This run uses the ASAP7 PDK with modified .lib files. The gates' delay, capacitance and power values were changed, so the results differ from those of the original ASAP7. The other PDK files (.lef, .gds, wire RC) are unchanged.

<file path="src/rtl/bellek_hakem.sv">
// bellek_hakem: two-master arbiter for the single-port system memory.
// Round-robin fairness with a bounded lock for read-modify-write sequences.
module bellek_hakem #(
    parameter int VERI_BIT    = 32,
    parameter int ADRES_BIT   = 32,
    parameter int KILIT_SINIR = 8
) (
    input  logic                 clk,
    input  logic                 rst,
    input  logic                 m0_istek,
    input  logic                 m0_yaz,
    input  logic [ADRES_BIT-1:0] m0_adres,
    input  logic [VERI_BIT-1:0]  m0_yaz_veri,
    input  logic                 m0_kilit,
    output logic                 m0_kabul,
    output logic [VERI_BIT-1:0]  m0_oku_veri,
    input  logic                 m1_istek,
    input  logic                 m1_yaz,
    input  logic [ADRES_BIT-1:0] m1_adres,
    input  logic [VERI_BIT-1:0]  m1_yaz_veri,
    input  logic                 m1_kilit,
    output logic                 m1_kabul,
    output logic [VERI_BIT-1:0]  m1_oku_veri,
    output logic [ADRES_BIT-1:0] bellek_adres,
    output logic [VERI_BIT-1:0]  bellek_yaz_veri,
    output logic                 bellek_yaz,
    input  logic [VERI_BIT-1:0]  bellek_oku_veri
);

    typedef enum logic [1:0] {
        BOSTA,
        ADRES,
        VERI
    } durum_t;

    localparam logic [ADRES_BIT-1:0] ADRES_SIFIR =
        ADRES_BIT'(32'h8000_0000);
    localparam logic [7:0] SINIR = 8'(KILIT_SINIR);

    durum_t               durum;
    logic                 sahip;
    logic                 son_sahip;
    logic                 yaz_r;
    logic                 kilit_bayrak;
    logic                 kilit_kazandi;
    logic [7:0]           kilit_sayac;
    logic [VERI_BIT-1:0]  m0_oku_r;
    logic [VERI_BIT-1:0]  m1_oku_r;

    logic [1:0]           istek;
    logic                 kilit_gecerli;
    logic                 kazanan_var;
    logic                 kazanan;
    logic                 sec_yaz;
    logic [ADRES_BIT-1:0] sec_adres;
    logic [VERI_BIT-1:0]  sec_veri;
    logic                 sahip_kilit;

    // The lock only wins while the owner is still asking for the bus.
    always_comb begin
        istek = {m1_istek, m0_istek};
        kilit_gecerli = kilit_bayrak
                      && istek[son_sahip]
                      && (kilit_sayac < SINIR);
        kazanan_var = |istek;
        if (kilit_gecerli) begin
            kazanan = son_sahip;
        end else if (&istek) begin
            kazanan = ~son_sahip;
        end else begin
            kazanan = istek[1];
        end
    end

    always_comb begin
        sec_yaz     = kazanan ? m1_yaz : m0_yaz;
        sec_adres   = kazanan ? m1_adres : m0_adres;
        sec_veri    = kazanan ? m1_yaz_veri : m0_yaz_veri;
        sahip_kilit = sahip ? m1_kilit : m0_kilit;
    end

    always_ff @(posedge clk or negedge rst) begin
        if (!rst) begin
            durum           <= BOSTA;
            sahip           <= 1'b0;
            yaz_r           <= 1'b0;
            kilit_kazandi   <= 1'b0;
            bellek_adres    <= ADRES_SIFIR;
            bellek_yaz_veri <= '0;
            bellek_yaz      <= 1'b0;
            m0_kabul        <= 1'b0;
            m1_kabul        <= 1'b0;
            m0_oku_r        <= '0;
            m1_oku_r        <= '0;
        end else begin
            m0_kabul        <= 1'b0;
            m1_kabul        <= 1'b0;
            bellek_yaz      <= 1'b0;
            bellek_yaz_veri <= '0;
            unique case (durum)
                BOSTA: begin
                    if (kazanan_var) begin
                        durum         <= ADRES;
                        sahip         <= kazanan;
                        yaz_r         <= sec_yaz;
                        kilit_kazandi <= kilit_gecerli;
                        bellek_adres  <= sec_adres;
                        // A write completes in the address cycle itself.
                        if (sec_yaz) begin
                            bellek_yaz      <= 1'b1;
                            bellek_yaz_veri <= sec_veri;
                            m0_kabul        <= ~kazanan;
                            m1_kabul        <= kazanan;
                        end
                    end
                end
                ADRES: begin
                    if (yaz_r) begin
                        durum <= BOSTA;
                    end else begin
                        durum    <= VERI;
                        m0_kabul <= ~sahip;
                        m1_kabul <= sahip;
                    end
                end
                VERI: begin
                    durum <= BOSTA;
                    if (sahip) begin
                        m1_oku_r <= bellek_oku_veri;
                    end else begin
                        m0_oku_r <= bellek_oku_veri;
                    end
                end
                default: durum <= BOSTA;
            endcase
        end
    end

    // Ownership history advances on the edge that closes a kabul cycle.
    always_ff @(posedge clk or negedge rst) begin
        if (!rst) begin
            son_sahip    <= 1'b1;
            kilit_bayrak <= 1'b0;
            kilit_sayac  <= 8'd0;
        end else if (m0_kabul || m1_kabul) begin
            son_sahip    <= sahip;
            kilit_bayrak <= sahip_kilit;
            kilit_sayac  <= kilit_kazandi ? kilit_sayac + 8'd1 : 8'd0;
        end
    end

    assign m0_oku_veri = (durum == VERI && !sahip)
                       ? bellek_oku_veri : m0_oku_r;
    assign m1_oku_veri = (durum == VERI && sahip)
                       ? bellek_oku_veri : m1_oku_r;

endmodule

</file>
<file path="config.mk">
export PLATFORM = asap7
export DESIGN_NAME = bellek_hakem
export DESIGN_NICKNAME = d
export VERILOG_FILES = /design/src/rtl/bellek_hakem.sv
export SDC_FILE = /design/constraint.sdc
export NUM_CORES = 1
export LEC_CHECK = 0
export BC_NLDM_LIB_FILES = /design/modified/asap7sc7p5t_AO_RVT_FF_nldm_211120.lib /design/modified/asap7sc7p5t_INVBUF_RVT_FF_nldm_220122.lib /design/modified/asap7sc7p5t_OA_RVT_FF_nldm_211120.lib /design/modified/asap7sc7p5t_SIMPLE_RVT_FF_nldm_211120.lib /design/modified/asap7sc7p5t_SEQ_RVT_FF_nldm_220123.lib
export BUFFER_PORTS_ARGS = -buffer_cell BUFx2_ASAP7_75t_R
export CORE_MARGIN = 1.2
export CORE_UTILIZATION = 45
export CORNER = BC
export DETAILED_ROUTE_END_ITERATION = 8
export MAX_ROUTING_LAYER = M5
export PLACE_DENSITY = 0.78
export SYNTH_ARGS = -nofsm -noshare
export SYNTH_HDL_FRONTEND = slang
export SYNTH_SLANG_ARGS = --single-unit
export TNS_END_PERCENT = 30
</file>
<file path="constraint.sdc">
# times in ps, capacitances in fF
create_clock -name clk -period 190 [get_ports clk]
set_clock_uncertainty 20 [all_clocks]
set_input_delay 9.5 -clock clk [delete_from_list [all_inputs] [get_ports clk]]
set_output_delay 9.5 -clock clk [all_outputs]
set_load 2 [all_outputs]
</file>
<file path="asap7_excerpts/config.mk">
# Some lines of asap7/config.mk
# The design's config.mk overrides what is set with ?=.
export DONT_USE_CELLS          = *x1p*_ASAP7* *xp*_ASAP7*
export DONT_USE_CELLS          += SDF* ICG*
export PLACE_DENSITY ?= 0.60
export MIN_ROUTING_LAYER       ?= M2
export MIN_CLK_ROUTING_LAYER   ?= M4
export MAX_ROUTING_LAYER       ?= M7
</file>
<file path="asap7_excerpts/tech.lef">
# Some lines of asap7/lef/asap7_tech_1x_201209.lef
LAYER M2
  TYPE ROUTING ;
  DIRECTION HORIZONTAL ;
  WIDTH 0.018 ;
  PITCH 0.045 0.036 ;
END M2
LAYER M3
  TYPE ROUTING ;
  DIRECTION VERTICAL ;
  PITCH 0.036 ;
  WIDTH 0.018 ;
END M3
LAYER M4
  TYPE ROUTING ;
  DIRECTION HORIZONTAL ;
  PITCH 0.048 ;
  WIDTH 0.024 ;
END M4
LAYER M5
  TYPE ROUTING ;
  DIRECTION VERTICAL ;
  PITCH 0.048 ;
  WIDTH 0.024 ;
END M5
LAYER M6
  TYPE ROUTING ;
  DIRECTION HORIZONTAL ;
  PITCH 0.064 ;
  WIDTH 0.032 ;
END M6
LAYER M7
  TYPE ROUTING ;
  DIRECTION VERTICAL ;
  PITCH 0.064 ;
  WIDTH 0.032 ;
  TYPE ROUTING ;
  DIRECTION VERTICAL ;
END M7
# Some lines of asap7/lef/asap7sc7p5t_28_R_1x_220121a.lef
SITE asap7sc7p5t
  CLASS CORE ;
  SIZE 0.054 BY 0.270 ;
END asap7sc7p5t
</file>
<file path="asap7_excerpts/setRC.tcl">
# Some lines of asap7/setRC.tcl
# Resistance in kohm and capacitance in fF, per um of wire. Final timing uses extracted values instead.
set_layer_rc -layer M2 -resistance 4.62311E-02 -capacitance 1.84542E-01
set_layer_rc -layer M3 -resistance 3.63251E-02 -capacitance 1.53955E-01
set_layer_rc -layer M4 -resistance 2.03083E-02 -capacitance 1.89434E-01
set_layer_rc -layer M5 -resistance 1.93005E-02 -capacitance 1.71593E-01
set_layer_rc -layer M6 -resistance 1.18619E-02 -capacitance 1.76146E-01
set_layer_rc -layer M7 -resistance 1.25311E-02 -capacitance 1.47030E-01
set_wire_rc -signal -resistance 3.23151E-02 -capacitance 1.73323E-01
set_wire_rc -clock -resistance 5.13971E-02 -capacitance 1.44549E-01
</file>
<file path="asap7_excerpts/modified/cells.lib">
/* modified .lib (not the original values) */
/* Excerpt of the modified library that the flow read. Cells: for some kinds of gate, the type with
   the most instances after synthesis (run 1). Some cells of the worst setup path after layout (run
   1) are included. Delay tables are given for some arcs of that path, cut to the rows and columns
   near its slews and loads. Of an arc's conditions, only those that set its delay on the path are
   kept. The other tables are samples, cut to their first index points. All files have the units and
   conditions of the first. Everything else is left out. */
/* /design/modified/asap7sc7p5t_AO_RVT_FF_nldm_211120.lib (modified) */
library (asap7sc7p5t_AO_RVT_FF_nldm_211120) {
  delay_model : table_lookup;
  capacitive_load_unit (1,ff);
  leakage_power_unit : "1pW";
  time_unit : "1ps";
  voltage_unit : "1V";
  nom_voltage : 0.77;
  lu_table_template (delay_template_7x7_x1) {
    variable_1 : input_net_transition;
    variable_2 : total_output_net_capacitance;
  }
  power_lut_template (power_template_7x7_x1) {
    variable_1 : input_transition_time;
    variable_2 : total_output_net_capacitance;
  }
  cell (AO21x1_ASAP7_75t_R) {
    area : 0.08748;
    leakage_power () {
      value : 59.0509;
    }
    pin (Y) {
      direction : output;
      function : "(A1 * A2) + (B)";
      max_capacitance : 46.08;
      timing () {
        related_pin : "B";
        timing_sense : positive_unate;
        timing_type : combinational;
        when : "(!A1 * A2)";
        cell_fall (delay_template_7x7_x1) {
          index_1 ("5, 10, 20");
          index_2 ("1.44, 2.88");
          values ( \
            "18.3707, 22.4286", \
            "19.5654, 23.6113", \
            "21.8234, 25.8937" \
          );
        }
      }
      internal_power () {
        related_pin : "B";
        when : "(!A1 * !A2)";
        rise_power (power_template_7x7_x1) {
          index_1 ("5, 10");
          index_2 ("0.72, 1.44");
          values ( \
            "0.138265, 0.14477", \
            "0.131626, 0.136978" \
          );
        }
      }
    }
    pin (A1) {
      direction : input;
      capacitance : 0.663409;
    }
    pin (A2) {
      direction : input;
      capacitance : 0.678565;
    }
    pin (B) {
      direction : input;
      capacitance : 0.678875;
    }
  }
}
/* /design/modified/asap7sc7p5t_INVBUF_RVT_FF_nldm_220122.lib (modified) */
library (asap7sc7p5t_INVBUF_RVT_FF_nldm_211120) {
  lu_table_template (delay_template_7x7_x1) {
    variable_1 : input_net_transition;
    variable_2 : total_output_net_capacitance;
  }
  cell (BUFx2_ASAP7_75t_R) {
    area : 0.0729;
    leakage_power () {
      value : 56.5361;
    }
    pin (Y) {
      direction : output;
      function : "A";
      max_capacitance : 92.16;
    }
    pin (A) {
      direction : input;
      capacitance : 0.640517;
    }
  }
  cell (BUFx3_ASAP7_75t_R) {
    area : 0.08748;
    pin (Y) {
      direction : output;
      function : "A";
      max_capacitance : 92.16;
      timing () {
        related_pin : "A";
        timing_sense : positive_unate;
        timing_type : combinational;
        cell_fall (delay_template_7x7_x1) {
          index_1 ("5, 10, 20");
          index_2 ("1.44, 2.88");
          values ( \
            "9.86199, 11.1664", \
            "11.1693, 12.4746", \
            "13.6675, 14.9699" \
          );
        }
      }
    }
    pin (A) {
      direction : input;
      capacitance : 0.769799;
    }
  }
  cell (INVx1_ASAP7_75t_R) {
    area : 0.04374;
    leakage_power () {
      value : 26.7453;
    }
    pin (Y) {
      direction : output;
      function : "!A";
      max_capacitance : 46.08;
      timing () {
        related_pin : "A";
        timing_sense : negative_unate;
        timing_type : combinational;
        cell_rise (delay_template_7x7_x1) {
          index_1 ("5, 10");
          index_2 ("0.72, 1.44");
          values ( \
            "3.50068, 4.83177", \
            "4.49689, 5.96524" \
          );
        }
      }
    }
    pin (A) {
      direction : input;
      capacitance : 0.752088;
    }
  }
}
/* /design/modified/asap7sc7p5t_OA_RVT_FF_nldm_211120.lib (modified) */
library (asap7sc7p5t_OA_RVT_FF_nldm_211120) {
  lu_table_template (delay_template_7x7_x1) {
    variable_1 : input_net_transition;
    variable_2 : total_output_net_capacitance;
  }
  cell (OA21x2_ASAP7_75t_R) {
    area : 0.10206;
    leakage_power () {
      value : 59.1965;
    }
    pin (Y) {
      direction : output;
      function : "(A1 * B) + (A2 * B)";
      max_capacitance : 92.16;
      timing () {
        related_pin : "A1";
        timing_sense : positive_unate;
        timing_type : combinational;
        cell_rise (delay_template_7x7_x1) {
          index_1 ("5, 10, 20");
          index_2 ("1.44, 2.88");
          values ( \
            "9.46806, 11", \
            "10.3528, 11.885", \
            "12.049, 13.5655" \
          );
        }
      }
    }
    pin (A1) {
      direction : input;
      capacitance : 0.649275;
    }
    pin (A2) {
      direction : input;
      capacitance : 0.680915;
    }
    pin (B) {
      direction : input;
      capacitance : 0.668137;
    }
  }
}
/* /design/modified/asap7sc7p5t_SIMPLE_RVT_FF_nldm_211120.lib (modified) */
library (asap7sc7p5t_SIMPLE_RVT_FF_nldm_250407) {
  lu_table_template (delay_template_7x7) {
    variable_1 : input_net_transition;
    variable_2 : total_output_net_capacitance;
  }
  power_lut_template (power_template_7x7) {
    variable_1 : input_transition_time;
    variable_2 : total_output_net_capacitance;
  }
  cell (AND3x1_ASAP7_75t_R) {
    area : 0.08748;
    cell_leakage_power : 51.5858;
    leakage_power () {
      value : 51.5858;
    }
    pin (Y) {
      direction : output;
      function : "(A * B * C)";
      max_capacitance : 46.08;
    }
    pin (A) {
      direction : input;
      capacitance : 0.640256;
    }
    pin (B) {
      direction : input;
      capacitance : 0.600198;
    }
    pin (C) {
      direction : input;
      capacitance : 0.632509;
    }
  }
  cell (AND3x4_ASAP7_75t_R) {
    area : 0.20412;
    pin (Y) {
      direction : output;
      function : "(A * B * C)";
      max_capacitance : 184.32;
      timing () {
        related_pin : "A";
        timing_sense : positive_unate;
        timing_type : combinational;
        cell_rise (delay_template_7x7) {
          index_1 ("5, 10");
          index_2 ("5.76, 11.52, 23.04");
          values ( \
            "16.1756, 19.8025, 26.0804", \
            "17.1881, 20.8112, 27.1052" \
          );
        }
      }
    }
    pin (A) {
      direction : input;
      capacitance : 1.06355;
    }
    pin (B) {
      direction : input;
      capacitance : 1.0199;
    }
    pin (C) {
      direction : input;
      capacitance : 1.05467;
    }
  }
  cell (NAND2x1_ASAP7_75t_R) {
    area : 0.08748;
    cell_leakage_power : 34.3207;
    leakage_power () {
      value : 34.3207;
    }
    pin (Y) {
      direction : output;
      function : "(!A) + (!B)";
      max_capacitance : 46.08;
      timing () {
        related_pin : "A";
        timing_sense : negative_unate;
        timing_type : combinational;
        cell_rise (delay_template_7x7) {
          index_1 ("5, 10, 20");
          index_2 ("0.72, 1.44, 2.88");
          values ( \
            "6.04885, 7.61062, 10.6465", \
            "7.3273, 8.8984, 11.9549", \
            "9.58955, 11.4589, 14.6359" \
          );
        }
      }
    }
    pin (A) {
      direction : input;
      capacitance : 1.32715;
    }
    pin (B) {
      direction : input;
      capacitance : 1.32908;
    }
  }
  cell (NOR2x1_ASAP7_75t_R) {
    area : 0.08748;
    cell_leakage_power : 21.5603;
    leakage_power () {
      value : 21.5603;
    }
    pin (Y) {
      direction : output;
      function : "(!A * !B)";
      max_capacitance : 46.08;
      timing () {
        related_pin : "B";
        timing_sense : negative_unate;
        timing_type : combinational;
        cell_fall (delay_template_7x7) {
          index_1 ("20, 40");
          index_2 ("1.44, 2.88");
          values ( \
            "10.8552, 14.8298", \
            "13.7911, 19.007" \
          );
        }
      }
      internal_power () {
        related_pin : "B";
        rise_power (power_template_7x7) {
          index_1 ("5, 10");
          index_2 ("0.72, 1.44");
          values ( \
            "0.413772, 0.423334", \
            "0.40314, 0.41107" \
          );
        }
      }
    }
    pin (A) {
      direction : input;
      capacitance : 1.12212;
    }
    pin (B) {
      direction : input;
      capacitance : 1.13732;
    }
  }
  cell (OR4x1_ASAP7_75t_R) {
    area : 0.10206;
    cell_leakage_power : 37.5596;
    leakage_power () {
      value : 37.5596;
    }
    pin (Y) {
      direction : output;
      function : "(A) + (B) + (C) + (D)";
      max_capacitance : 46.08;
      timing () {
        related_pin : "A";
        timing_sense : positive_unate;
        timing_type : combinational;
        cell_rise (delay_template_7x7) {
          index_1 ("5, 10, 20");
          index_2 ("0.72, 1.44, 2.88");
          values ( \
            "6.84699, 8.26071, 10.912", \
            "7.8253, 9.24072, 11.8998", \
            "9.17388, 10.6175, 13.2992" \
          );
        }
      }
    }
    pin (A) {
      direction : input;
      capacitance : 0.814593;
    }
    pin (B) {
      direction : input;
      capacitance : 0.76092;
    }
    pin (C) {
      direction : input;
      capacitance : 0.759294;
    }
    pin (D) {
      direction : input;
      capacitance : 0.781749;
    }
  }
  cell (TIEHIx1_ASAP7_75t_R) {
    area : 0.04374;
    cell_leakage_power : 0.371884;
    leakage_power () {
      value : 0.371884;
    }
    pin (H) {
      direction : output;
      function : "1";
    }
  }
  cell (XOR2x2_ASAP7_75t_R) {
    area : 0.16038;
    cell_leakage_power : 110.404;
    leakage_power () {
      value : 110.404;
    }
    pin (Y) {
      direction : output;
      function : "(A * !B) + (!A * B)";
      max_capacitance : 92.16;
      timing () {
        related_pin : "A";
        timing_sense : non_unate;
        timing_type : combinational;
        cell_rise (delay_template_7x7) {
          index_1 ("5, 10");
          index_2 ("1.44, 2.88");
          values ( \
            "19.9503, 22.183", \
            "21.2175, 23.4539" \
          );
        }
      }
    }
    pin (A) {
      direction : input;
      capacitance : 1.04562;
    }
    pin (B) {
      direction : input;
      capacitance : 1.13583;
    }
  }
}
/* /design/modified/asap7sc7p5t_SEQ_RVT_FF_nldm_220123.lib (modified) */
library (asap7sc7p5t_SEQ_RVT_FF_nldm_220123) {
  lu_table_template (delay_template_7x7) {
    variable_1 : input_net_transition;
    variable_2 : total_output_net_capacitance;
  }
  power_lut_template (passive_power_template_7x1) {
    variable_1 : input_transition_time;
  }
  cell (DFFASRHQNx1_ASAP7_75t_R) {
    area : 0.37908;
    leakage_power () {
      value : 83.8952;
    }
    pin (QN) {
      direction : output;
      function : "IQN";
      max_capacitance : 46.08;
      timing () {
        related_pin : "CLK";
        timing_sense : non_unate;
        timing_type : rising_edge;
        cell_rise (delay_template_7x7) {
          index_1 ("5, 10");
          index_2 ("1.44, 2.88");
          values ( \
            "38.8568, 44.4532", \
            "40.321, 45.9201" \
          );
        }
      }
    }
    pin (CLK) {
      direction : input;
      capacitance : 0.49812;
      internal_power () {
        when : "(!D * !RESETN * !SETN * !QN)";
        rise_power (passive_power_template_7x1) {
          index_1 ("5, 10");
          values ( \
            "0.24084, 0.237355" \
          );
        }
      }
    }
    pin (D) {
      direction : input;
      capacitance : 0.617195;
    }
    pin (RESETN) {
      direction : input;
      capacitance : 0.79488;
    }
    pin (SETN) {
      direction : input;
      capacitance : 1.15282;
    }
    ff (IQN,IQNN) {
      clear : "!SETN";
      clocked_on : "CLK";
      next_state : "!D";
      preset : "!RESETN";
    }
  }
}
</file>
The following results are with the modified .lib, not the original.
# Cells and area after synthesis (run 1), for the excerpt's cell types

Instances and area:

| cell                          | count | area (um2) |
|---|---|---|
| DFFASRHQNx1                   | 146   | 55.346 |
| INVx1                         | 112   | 4.899 |
| AO21x1                        | 73    | 6.386 |
| NOR2x1                        | 67    | 5.861 |
| NAND2x1                       | 37    | 3.237 |
| OA21x2                        | 36    | 3.674 |
| BUFx2                         | 22    | 1.604 |
| AND3x1                        | 5     | 0.437 |
| BUFx3                         | 5     | 0.437 |
| OR4x1                         | 3     | 0.306 |
| AND3x4                        | 1     | 0.204 |
| XOR2x2                        | 1     | 0.160 |
| TIEHIx1                       | 1     | 0.044 |
| types not in the excerpt (18) | 97    | 13.312 |
| total                         | 606   | 95.907 |

# Cell delays on the worst setup path of the routed design (run 1)

Extracted parasitics: loads include the wires, and delays are computed at the effective capacitance, not at the whole load.

Kind: flip-flop to output port
Clock arrival at the launching flip-flop: 50.0 ps

Arcs:

| cell        | arc       | edge in and out | input wire delay (ps) | slew at the input (ps) | load capacitance (fF) | cell delay (ps) | arrival at the output (ps) |
|---|---|---|---|---|---|---|---|
| DFFASRHQNx1 | CLK -> QN | rise -> rise    | 0.0                   | 8.9                    | 2.76                  | 44.9            | 95.0 |
| BUFx3       | A -> Y    | rise -> rise    | 0.4                   | 25.9                   | 1.92                  | 14.1            | 109.5 |
| AND3x4      | A -> Y    | rise -> rise    | 0.2                   | 6.4                    | 12.08                 | 20.0            | 129.7 |
| BUFx12f     | A -> Y    | rise -> rise    | 1.0                   | 18.9                   | 22.40                 | 14.3            | 145.0 |
| NOR2x1      | B -> Y    | rise -> fall    | 4.7                   | 20.7                   | 1.51                  | 11.1            | 160.7 |
| AO21x1      | B -> Y    | fall -> fall    | 0.3                   | 12.9                   | 2.00                  | 21.7            | 182.7 |
| BUFx3       | A -> Y    | fall -> fall    | 0.3                   | 14.7                   | 2.34                  | 13.1            | 196.0 |

Data arrival time: 196.2 ps
Required time: 160.5 ps
Path slack: -35.7 ps

The following results are with the modified .lib, not the original.
==> out/qor.txt, run 1 <==
GRT Total Usage: 15.40%
Most used cell, CP: BUFx3
Hold_ws: -32.64 ps
Setup ws final: -35.71 ps
ANT nets after route: 0
Asr flop ratio synth: 100.0%
Initial cell density of the core: 46.14%
Die W: 17.00 um
Crit path cell chain: BUFx3, AND3x4, BUFx12f, NOR2x1, AO21x1, BUFx3
Final Cell Area: 179.2 um^2
CP Launch Point: sahip
Placed insts: 1151
Ant. Diodes: 0
Die height: 17.00 um
Cts bufs inserted: 17
Slew HR: 72.40%
# fillers: 592
Number of DRC markers in iteration 0: 183
Ys Warns: 1
Gp weighted congestion: 0.5913
CP max FO: 14
Post-synth top cells: DFFASRHQNx1 (146), INVx1 (112), AO21x1 (73)
Launch point of the worst reg-to-reg path: kilit_sayac[6]
Synthesized area per cell: 0.1583 um^2
Status: finished with violations
Synth area leader: DFFASRHQNx1
Final setup viols: 133
Post-Syn Area: 95.91 um^2
First-pass iteration count of the detailed router: 4
Power Density: 34510 nW/um^2
Top-area cell type share of the netlist area: 57.71%
Peak supply drop: 12.13 mV
Area grow syn2layout: 86.84%
CTS root buffer: BUFx4
Nets: 1806
Die area: 288.9 um^2
Post-Route WL: 4131 um
Hold/Removal Path Class: primary input to flip-flop
Fin crit period: 225.7 ps
Hold Violations, Final: 66
Clk Latency, worst-skew pair: 51 ps
Clk slew on worst S/H paths: 13 ps
Worst slack, placed: -16.84 ps
R2r setup slk: -27 ps
CTS Buffer Depth: 2
Clk sink count: 146
Via count: 11280
Post-synthesis sequential area ratio: 57.71%
Worst Min Path Start: m0_yaz_veri[5]
RSZ-0062 raised after global routing: yes
Final period util: 118.8%
# rows: 53
Crit-path slowest cell: DFFASRHQNx1
Crit end category: primary output
GRT overflow: 0
Post-synthesis register bit count: 146
Vias per cell: 6.425
CP max stage delay: 45 ps
First-pass GRT wire length: 4298 um
Vias in the first global route: 8532
WP data required: 161 ps
Kind of critical path: flip-flop to primary output
Top FF cell, synth: DFFASRHQNx1
WP data arrival: 196 ps
Max Clk Rate: 4430 MHz
Detailed Place HPWL: 1841 um
Top-count cell post-synth: DFFASRHQNx1
WL/cell: 2.353 um
Dominant cells by area after synthesis: DFFASRHQNx1 (58%), AO21x1 (6.7%), NOR2x1 (6.1%)
Violated checks: hold timing, setup timing
Leakage: 56.30 nW
Ports: 299
H-tree levels: 4
DRC Markers: 0
TritonCTS clock tree: done
Library cells used by synthesis: 31
Finished Layout Cells: 1756
Mapped Cells: 606
Worst-margin pin slew: 88.33 ps
Core Region: 207.9 um^2
Placed cell area: 127.5 um^2
Max-capacitance violation count: 0
Startpoint Class: flip-flop
Largest net degree at the start of global routing: 66
I/O Buffers: 298
Proportion of layout cells with a drive suffix above 1: 62.42%
Final count of pins violating max slew: 0
[worst max-delay path: cells and delay by family, from the launching register on]
kind            cells  cell delay (ps)
flops               1               45
simple gates        2               31
buf+inv             3               41
compound gates      1               22
[state kept, by name, summed over array words and instances, names as in the netlist, 2 cells and up]
signal,cells
kilit_sayac,8
durum,2
bellek_yaz_veri,32
m0_oku_r,32
m1_oku_r,32
bellek_adres,32
[path summary, 6_finish.rpt]
check / depth (start not counted) / end
worst min-delay path: 4 / bellek_yaz_veri[5]
worst max-delay path: 6 / m0_oku_veri[19]
min in group asynchronous: 8 / bellek_yaz_veri[1]
worst min register to register: 1 / bellek_adres[6]
max in group asynchronous: 8 / bellek_adres[31]
worst max register to register: 7 / bellek_adres[15]
[power by group]
group	leakage, nW	total, W	switching [W]	internal, W
Clock	3.54	0.00114	0.000504	0.000632
Combinational	45.6	0.00347	0.00182	0.00166
Sequential	7.18	0.00157	0.000345	0.00123
[logic make-up (layout without fill, tap and decap cells)]
logic type / count (synthesis) / after routing / synth area share (%)
simple gates: 127 / 127 / 11.92
flops: 146 / 146 / 57.71
xor+xnor: 1 / 1 / 0.1672
buf+inv: 146 / 1045 / 8.300
other cells: 1 / 146 / 0.04561
compound gates: 185 / 185 / 21.86
[routing by layer]
layer	routed length, um	GRT usage, %
M3	2155	24.64
M5	208	3.996
M7	0	-
M2	1129	23.27
M4	637	6.028
M6	0	-
[timing repair]
action / CTS / global route
hold buffers: 243 / 296
pin swaps: 9 / 8
setup buffers: 13 / 17
hold endpoints to repair: 282 / 110
endpoints found under the setup margin: 131 / 133
gates cloned: 5 / 0
gates resized for setup: 73 / 32
[per-stage QoR]
step / util [%] / setup TNS [ps] / power (W)
2_1_floorplan: - / -332.5 / 0.003295
3_3_place_gp: 61.34 / -655.6 / 0.004056
3_5_place_dp: 61.34 / -738.8 / 0.004092
4_1_cts: 74.51 / -2511 / 0.005626
5_1_grt: 86.20 / -3648 / 0.006327
6_report: 86.20 / -3127 / 0.006184
[layout by cell type, fill, tap and decap left out, types with 4 or more instances in the layout]
cell type / instances
BUFx6f: 9
BUFx10: 16
NOR2x1: 49
INVx1: 112
BUFx12f: 10
BUFx4: 4
BUFx2: 779
AOI22x1: 32
TIEHIx1: 146
NAND2x1: 37
AO21x1: 73
AND2x2: 4
AO22x1: 4
NOR2x2: 19
DFFASRHQNx1: 146
OAI21x1: 4
BUFx3: 102
INVx3: 7
AO22x2: 28
OA21x2: 36
[final cells by class]
| type | count | area (um^2) | share of cell area, % |
|---|---|---|---|
| repair buffers | 902 | 69.93 | 39.02 |
| flip-flops and latches | 146 | 55.35 | 30.89 |
| multi-input cells | 313 | 33.85 | 18.89 |
| tie cells | 146 | 6.386 | 3.564 |
| clock buffers | 23 | 5.059 | 2.823 |
| inverters | 112 | 4.899 | 2.734 |
| well taps | 106 | 3.091 | 1.725 |
| clock inverters | 8 | 0.6269 | 0.3499 |
Note: power is estimated with default switching activity, not from simulation.
==> run 2, diff against run 1 <==
--- a/config.mk
+++ b/config.mk
@@ -13,6 +13,7 @@
 export DETAILED_ROUTE_END_ITERATION = 8
 export MAX_ROUTING_LAYER = M5
 export PLACE_DENSITY = 0.78
+export SKIP_LAST_GASP = 1
 export SYNTH_ARGS = -nofsm -noshare
 export SYNTH_HDL_FRONTEND = slang
 export SYNTH_SLANG_ARGS = --single-unit
The following results are with the modified .lib, not the original.
==> run 2 against run 1 <==
Effect of this change: the run still ends with hold timing, setup timing unresolved; critical path type unchanged; power decreased by 2.9%; flip-flop and latch count did not move; wire length shrank 1.4%; critical endpoint is now m0_oku_veri[0]; fmax rose by 0.30%; largest cell class unchanged.
==> out/qor.txt, run 2 (synthesis results as in run 1) <==
WP data required: 161 ps (about the same)
Vias per cell: 6.407 (-0.29%)
WP data arrival: 196 ps (about the same)
Hold Violations, Final: 66 (unchanged)
Setup ws final: -35.03 ps (+0.6800 ps)
First-pass iteration count of the detailed router: 4 (unchanged)
Detailed Place HPWL: 1841 um (unchanged)
Most frequent cells in the layout: BUFx2 (824), DFFASRHQNx1 (146), TIEHIx1 (146)
Power Density: 34070 nW/um^2 (-1.3%)
Die height: 17.00 um (unchanged)
Kind of critical path: flip-flop to primary output
DRC Markers: 0 (unchanged)
Post-Route WL: 4075 um (-1.4%)
Largest net degree at the start of global routing: 66 (unchanged)
CTS root buffer: BUFx4
Area grow syn2layout: 83.82%
Hold/Removal Path Class: primary input to flip-flop
Vias in the first global route: 8599 (+0.79%)
Crit end category: primary output
Violated checks: hold timing, setup timing
Clk sink count: 146 (unchanged)
Worst Min Path Start: m0_yaz_veri[5]
Max-capacitance violation count: 0 (unchanged)
Leakage: 54.31 nW (-3.5%)
Ant. Diodes: 0 (unchanged)
Hold_ws: -33.28 ps (-0.6329 ps)
CTS Buffer Depth: 2 (unchanged)
First-pass GRT wire length: 4310 um (+0.28%)
Nets: 1794 (-0.66%)
Status: finished with violations
Proportion of layout cells with a drive suffix above 1: 61.54% (-0.89 points)
Final count of pins violating max slew: 0 (unchanged)
WL/cell: 2.337 um (-0.68%)
Final Power: 0.006006 W (-2.9%)
Launch point of the worst reg-to-reg path: kilit_sayac[3]
GRT Total Usage: 15.41% (about the same)
Via count: 11170 (-0.97%)
Number of DRC markers in iteration 0: 223 (+22%)
ANT nets after route: 0 (unchanged)
I/O Buffers: 298 (unchanged)
Ports: 299 (unchanged)
Final period util: 118.4% (-0.36 points)
Clk slew on worst S/H paths: 12 ps (about the same)
H-tree levels: 4 (unchanged)
Fin crit period: 225.0 ps (-0.6800 ps)
Slew HR: 66.65% (-5.7 points)
Die area: 288.9 um^2 (unchanged)
Commonest non-fill, non-tap cell in the layout: BUFx2
TritonCTS clock tree: done
Peak supply drop: 13.05 mV (+7.6%)
Setup_tns: -3259 ps (-131.4 ps)
GRT overflow: 0 (unchanged)
Die W: 17.00 um (unchanged)
RSZ-0062 raised after global routing: yes
Final setup viols: 133 (unchanged)
Startpoint Class: flip-flop
CP max FO: 12 (-2)
Max Clk Rate: 4444 MHz (+0.30%)
CP Launch Point: sahip
Initial cell density of the core: 46.14% (unchanged)
Core Region: 207.9 um^2 (unchanged)
Worst-margin pin slew: 106.7 ps (+18.39 ps)
Gp weighted congestion: 0.5913 (unchanged)
# rows: 53 (unchanged)
Clk Latency, worst-skew pair: 51 ps (about the same)
Cts bufs inserted: 17 (unchanged)
run 2: cell types whose count changed in the layout (fill, tap and decap cells not counted):
cell,previous run,this run
AO22x2,28,27
AO22x1,4,5
BUFx3,102,46
NOR2x2,19,10
BUFx2,779,824
NOR2x1,49,58
BUFx6f,9,13
BUFx12f,10,5
run 2: critical path, stage by stage (launching register included):
cell         delay, ps
DFFASRHQNx1         45
BUFx3               14
AND3x4              19
BUFx12f             13
NOR2x2               8
AO21x1              22
BUFx2               15
run 2: where the power goes:
| part | switching, W | internal [W] |
|---|---|---|
| combinational | 0.00178 | 0.00153 |
| clock | 0.000503 | 0.000632 |
| sequential | 0.000333 | 0.00123 |
| total | 0.00262 | 0.00339 |
run 2: worst paths after layout:
check	slack, ps	to	depth (start not counted)
setup / recovery	-35	m0_oku_veri[0]	6
hold / removal	-33	bellek_yaz_veri[5]	4
setup reg to reg	-28	bellek_adres[30]	7
hold reg to reg	19	bellek_adres[8]	1
max in group asynchronous	99	bellek_adres[31]	8
min in group asynchronous	6	bellek_yaz_veri[1]	8
run 2: metal layers:
layer,track usage [%],routed length [um]
M7,-,0
M5,3.953,203
M6,-,0
M4,6.056,643
M2,23.72,1108
M3,24.31,2119
run 2: metrics by stage:
step | setup WS [ps] | hold WS (ps) | utilization [%] | cell area [um^2] | instances
after global routing | -39.66 | -33.55 | 84.81 | 176.3 | 1744
after CTS | -28.82 | -51.39 | 73.94 | 153.7 | 1441
after floorplan | -6.106 | -35.26 | - | 102.4 | 751
after detailed placement | -16.84 | -6.626 | 61.34 | 127.5 | 1151
after global placement | -14.80 | -6.581 | 61.34 | 127.5 | 1151
final | -35.03 | -33.28 | 84.81 | 176.3 | 1744
run 2: layout make-up:
type	count	area, um^2
sequential	146	55.35
clock inverter	8	0.6269
tap	106	3.091
timing repair buffer	890	67.58
fill	650	31.57
multi-input combinational	313	33.32
tie	146	6.386
inverter	112	4.899
clock buffer	23	5.059
run 2: timing repair:
item	in CTS	in global routing
hold endpoints to repair	282	112
resized for setup	27	9
cloned	5	0
hold buffers	241	291
pin swaps	1	0
setup endpoints to repair	131	133
setup buffers	13	12
==> run 3, diff against run 2 <==
--- a/config.mk
+++ b/config.mk
@@ -17,4 +17,4 @@
 export SYNTH_ARGS = -nofsm -noshare
 export SYNTH_HDL_FRONTEND = slang
 export SYNTH_SLANG_ARGS = --single-unit
-export TNS_END_PERCENT = 30
+export TNS_END_PERCENT = 10
The following results are with the modified .lib, not the original.
==> run 3 against run 2 <==
Effect of this change: the run still ends with hold timing, setup timing unresolved; critical endpoint is now m1_oku_veri[6]; via count up 0.34%; cell count down 0.23%; clock-buffer cell count down 1; critical path depth down 1; flip-flop and latch count unchanged; critical path type unchanged; clock power up 9%; combinational power down 3%; largest power group unchanged; sequential share of layout area about the same.
==> out/qor.txt, run 3 (synthesis results as in run 1) <==
Status: finished with violations
Violated checks: hold timing, setup timing
DRC Markers: 0 (unchanged)
Die area: 288.9 um^2 (unchanged)
Worst slack, placed: -20.45 ps (-3.603 ps)
Area occupied by multi-input gates: 32.98 um^2 (-1.0%)
Final count of pins violating max slew: 0 (unchanged)
Vias in the first global route: 8464 (-1.6%)
Nets: 1789 (-0.28%)
GRT Total Usage: 15.12% (-0.29 points)
Final period util: 117.8% (-0.65 points)
Most frequent cells in the layout: BUFx2 (830), DFFASRHQNx1 (146), TIEHIx1 (146)
Number of DRC markers in iteration 0: 242 (+8.5%)
WL/cell: 2.376 um (+1.7%)
Crit-path slowest cell: DFFASRHQNx1
Switching power: 0.002631 W (+0.46%)
Clk sink count: 146 (unchanged)
Worst-margin pin slew: 112.7 ps (+6.017 ps)
Cts bufs inserted: 17 (unchanged)
First-pass GRT wire length: 4222 um (-2.0%)
Reg area: 55.35 um^2 (unchanged)
Final Power: 0.005975 W (-0.52%)
# fillers: 613 (-5.7%)
P_int: 0.003344 W (-1.3%)
Max Clk Rate: 4468 MHz (+0.55%)
Combinational Power Share: 53.6% (-1.5 points)
Leakage: 54.37 nW (+0.11%)
Area grow syn2layout: 83.99% (about the same)
Switching share of total power: 44.04% (+0.43 points)
I/O Buffers: 298 (unchanged)
Kind of critical path: flip-flop to primary output
TritonCTS clock tree: done
Crit path cell chain: AND3x4, BUFx12f, NOR2x1, AO21x1, BUFx2
Power Density: 33860 nW/um^2 (-0.61%)
CTS Buffer Depth: 2 (unchanged)
M3 Wirelength: 2193 um (+3.5%)
Max-capacitance violation count: 0 (unchanged)
Hold/Removal Path Class: primary input to flip-flop
Final setup viols: 132 (-0.75%)
GRT overflow: 0 (unchanged)
Core Region: 207.9 um^2 (unchanged)
Fin crit period: 223.8 ps (-1.232 ps)
H-tree levels: 4 (unchanged)
CP max stage delay: 49 ps (+4 ps)
Peak supply drop: 13.61 mV (+4.3%)
Seq pwr share: 25.8% (-0.2 points)
Proportion of layout cells with a drive suffix above 1: 61.08% (-0.46 points)
Hold Violations, Final: 65 (-1.5%)
Hold_ws: -34.12 ps (-0.8408 ps)
Ant. Diodes: 0 (unchanged)
RSZ-0062 raised after global routing: yes
Largest net degree at the start of global routing: 43 (-35%)
WL M2: 1125 um (+1.5%)
Final Util: 84.89% (about the same)
Commonest non-fill, non-tap cell in the layout: BUFx2
First-pass iteration count of the detailed router: 4 (unchanged)
CP max FO: 11 (-1)
Initial cell density of the core: 46.14% (unchanged)
Post-Route WL: 4134 um (+1.4%)
M4 Routed Length: 629 um (-2.2%)
ANT nets after route: 0 (unchanged)
Clock power share: 20.6% (+1.7 points)
Crit end category: primary output
Detailed Place HPWL: 1846 um (+0.28%)
Clk slew on worst S/H paths: 15 ps (+3 ps)
Via count: 11210 (+0.34%)
Die height: 17.00 um (unchanged)
Die W: 17.00 um (unchanged)
Slew HR: 64.77% (-1.9 points)
Startpoint Class: flip-flop
CTS root buffer: BUFx4
WP data required: 161 ps (about the same)
Vias per cell: 6.443 (+0.57%)
Setup ws final: -33.80 ps (+1.232 ps)
Gp weighted congestion: 0.5976 (+1.1%)
Setup_tns: -3557 ps (-297.7 ps)
# rows: 53 (unchanged)
Ports: 299 (unchanged)
WP data arrival: 194 ps (about the same)
Clk Latency, worst-skew pair: 52 ps (about the same)
==> run 3: cell count changes in the layout (fill, tap and decap cells not counted), moves of 4 or more <==
cell | previous run | this run
BUFx2 | 824 | 830
NOR2x2 | 10 | 2
BUFx6f | 13 | 7
BUFx3 | 46 | 36
INVx3 | 7 | 3
NOR2x1 | 58 | 66
==> run 3: cell type report <==
| class | count | share of cell area [%] |
|---|---|---|
| flip-flops and latches | 146 | 31.36 |
| multi-input cells | 314 | 18.69 |
| well taps | 106 | 1.752 |
| inverters | 112 | 2.776 |
| clock inverters | 10 | 1.041 |
| tie cells | 146 | 3.619 |
| repair buffers | 884 | 37.84 |
| clock buffers | 22 | 2.917 |
==> run 3: stage by stage <==
| step | std cells | area (um^2) | hold slack (ps) |
|---|---|---|---|
| after detailed placement | 1153 | 127.4 | -1.625 |
| after global placement | 1153 | 127.4 | -1.823 |
| final | 1740 | 176.5 | -34.12 |
| after CTS | 1431 | 153.4 | -51.78 |
| after global routing | 1740 | 176.5 | -34.10 |
| after floorplan | 751 | 102.4 | -35.26 |
==> run 3: power by group through the flow <==
stage          sequential (W)  clock [W]  combinational [W]
2_1_floorplan         0.00149          0            0.00180
3_3_place_gp          0.00152          0            0.00253
3_5_place_dp          0.00152          0            0.00256
4_1_cts               0.00151    0.00121            0.00280
5_1_grt               0.00156    0.00126            0.00330
6_report              0.00154    0.00123            0.00320
==> run 3: critical path: cells and delay by family, from the launching register on <==
kind	cells	cell delay [ps]
AO/OA/AOI/OAI	1	22
buffers and inverters	2	29
flip-flops	1	49
AND/OR/NAND/NOR	2	35
==> run 3: path summary, 6_finish.rpt <==
check / end / cells past startpoint / slack (ps) / startpoint
min in group asynchronous: bellek_adres[31] / 8 / 10 / rst
setup reg to reg: bellek_yaz_veri[20] / 8 / -32 / kilit_sayac[5]
setup / recovery: m1_oku_veri[6] / 5 / -34 / durum[0]
hold reg to reg: bellek_adres[10] / 1 / 19 / bellek_adres[10]
max in group asynchronous: bellek_adres[14] / 9 / 89 / rst
hold / removal: bellek_yaz_veri[19] / 4 / -34 / m0_yaz_veri[19]
==> run 3: timing repair <==
item | CTS | global route
hold buffers | 240 | 291
gates cloned | 2 | 6
setup buffers | 4 | 12
hold endpoints to repair | 282 | 112
pin swaps | 0 | 10
setup endpoints to repair | 132 | 132
gates resized for setup | 14 | 5
==> run 3: per-layer routing <==
metal	track usage [%]	up-vias	share of wire (%)
M1	-	3852	-
M3	23.33	1344	53
M4	6.549	179	15
M7	-	-	0
M2	23.22	5836	27
M6	-	0	0
M5	4.010	0	4.5
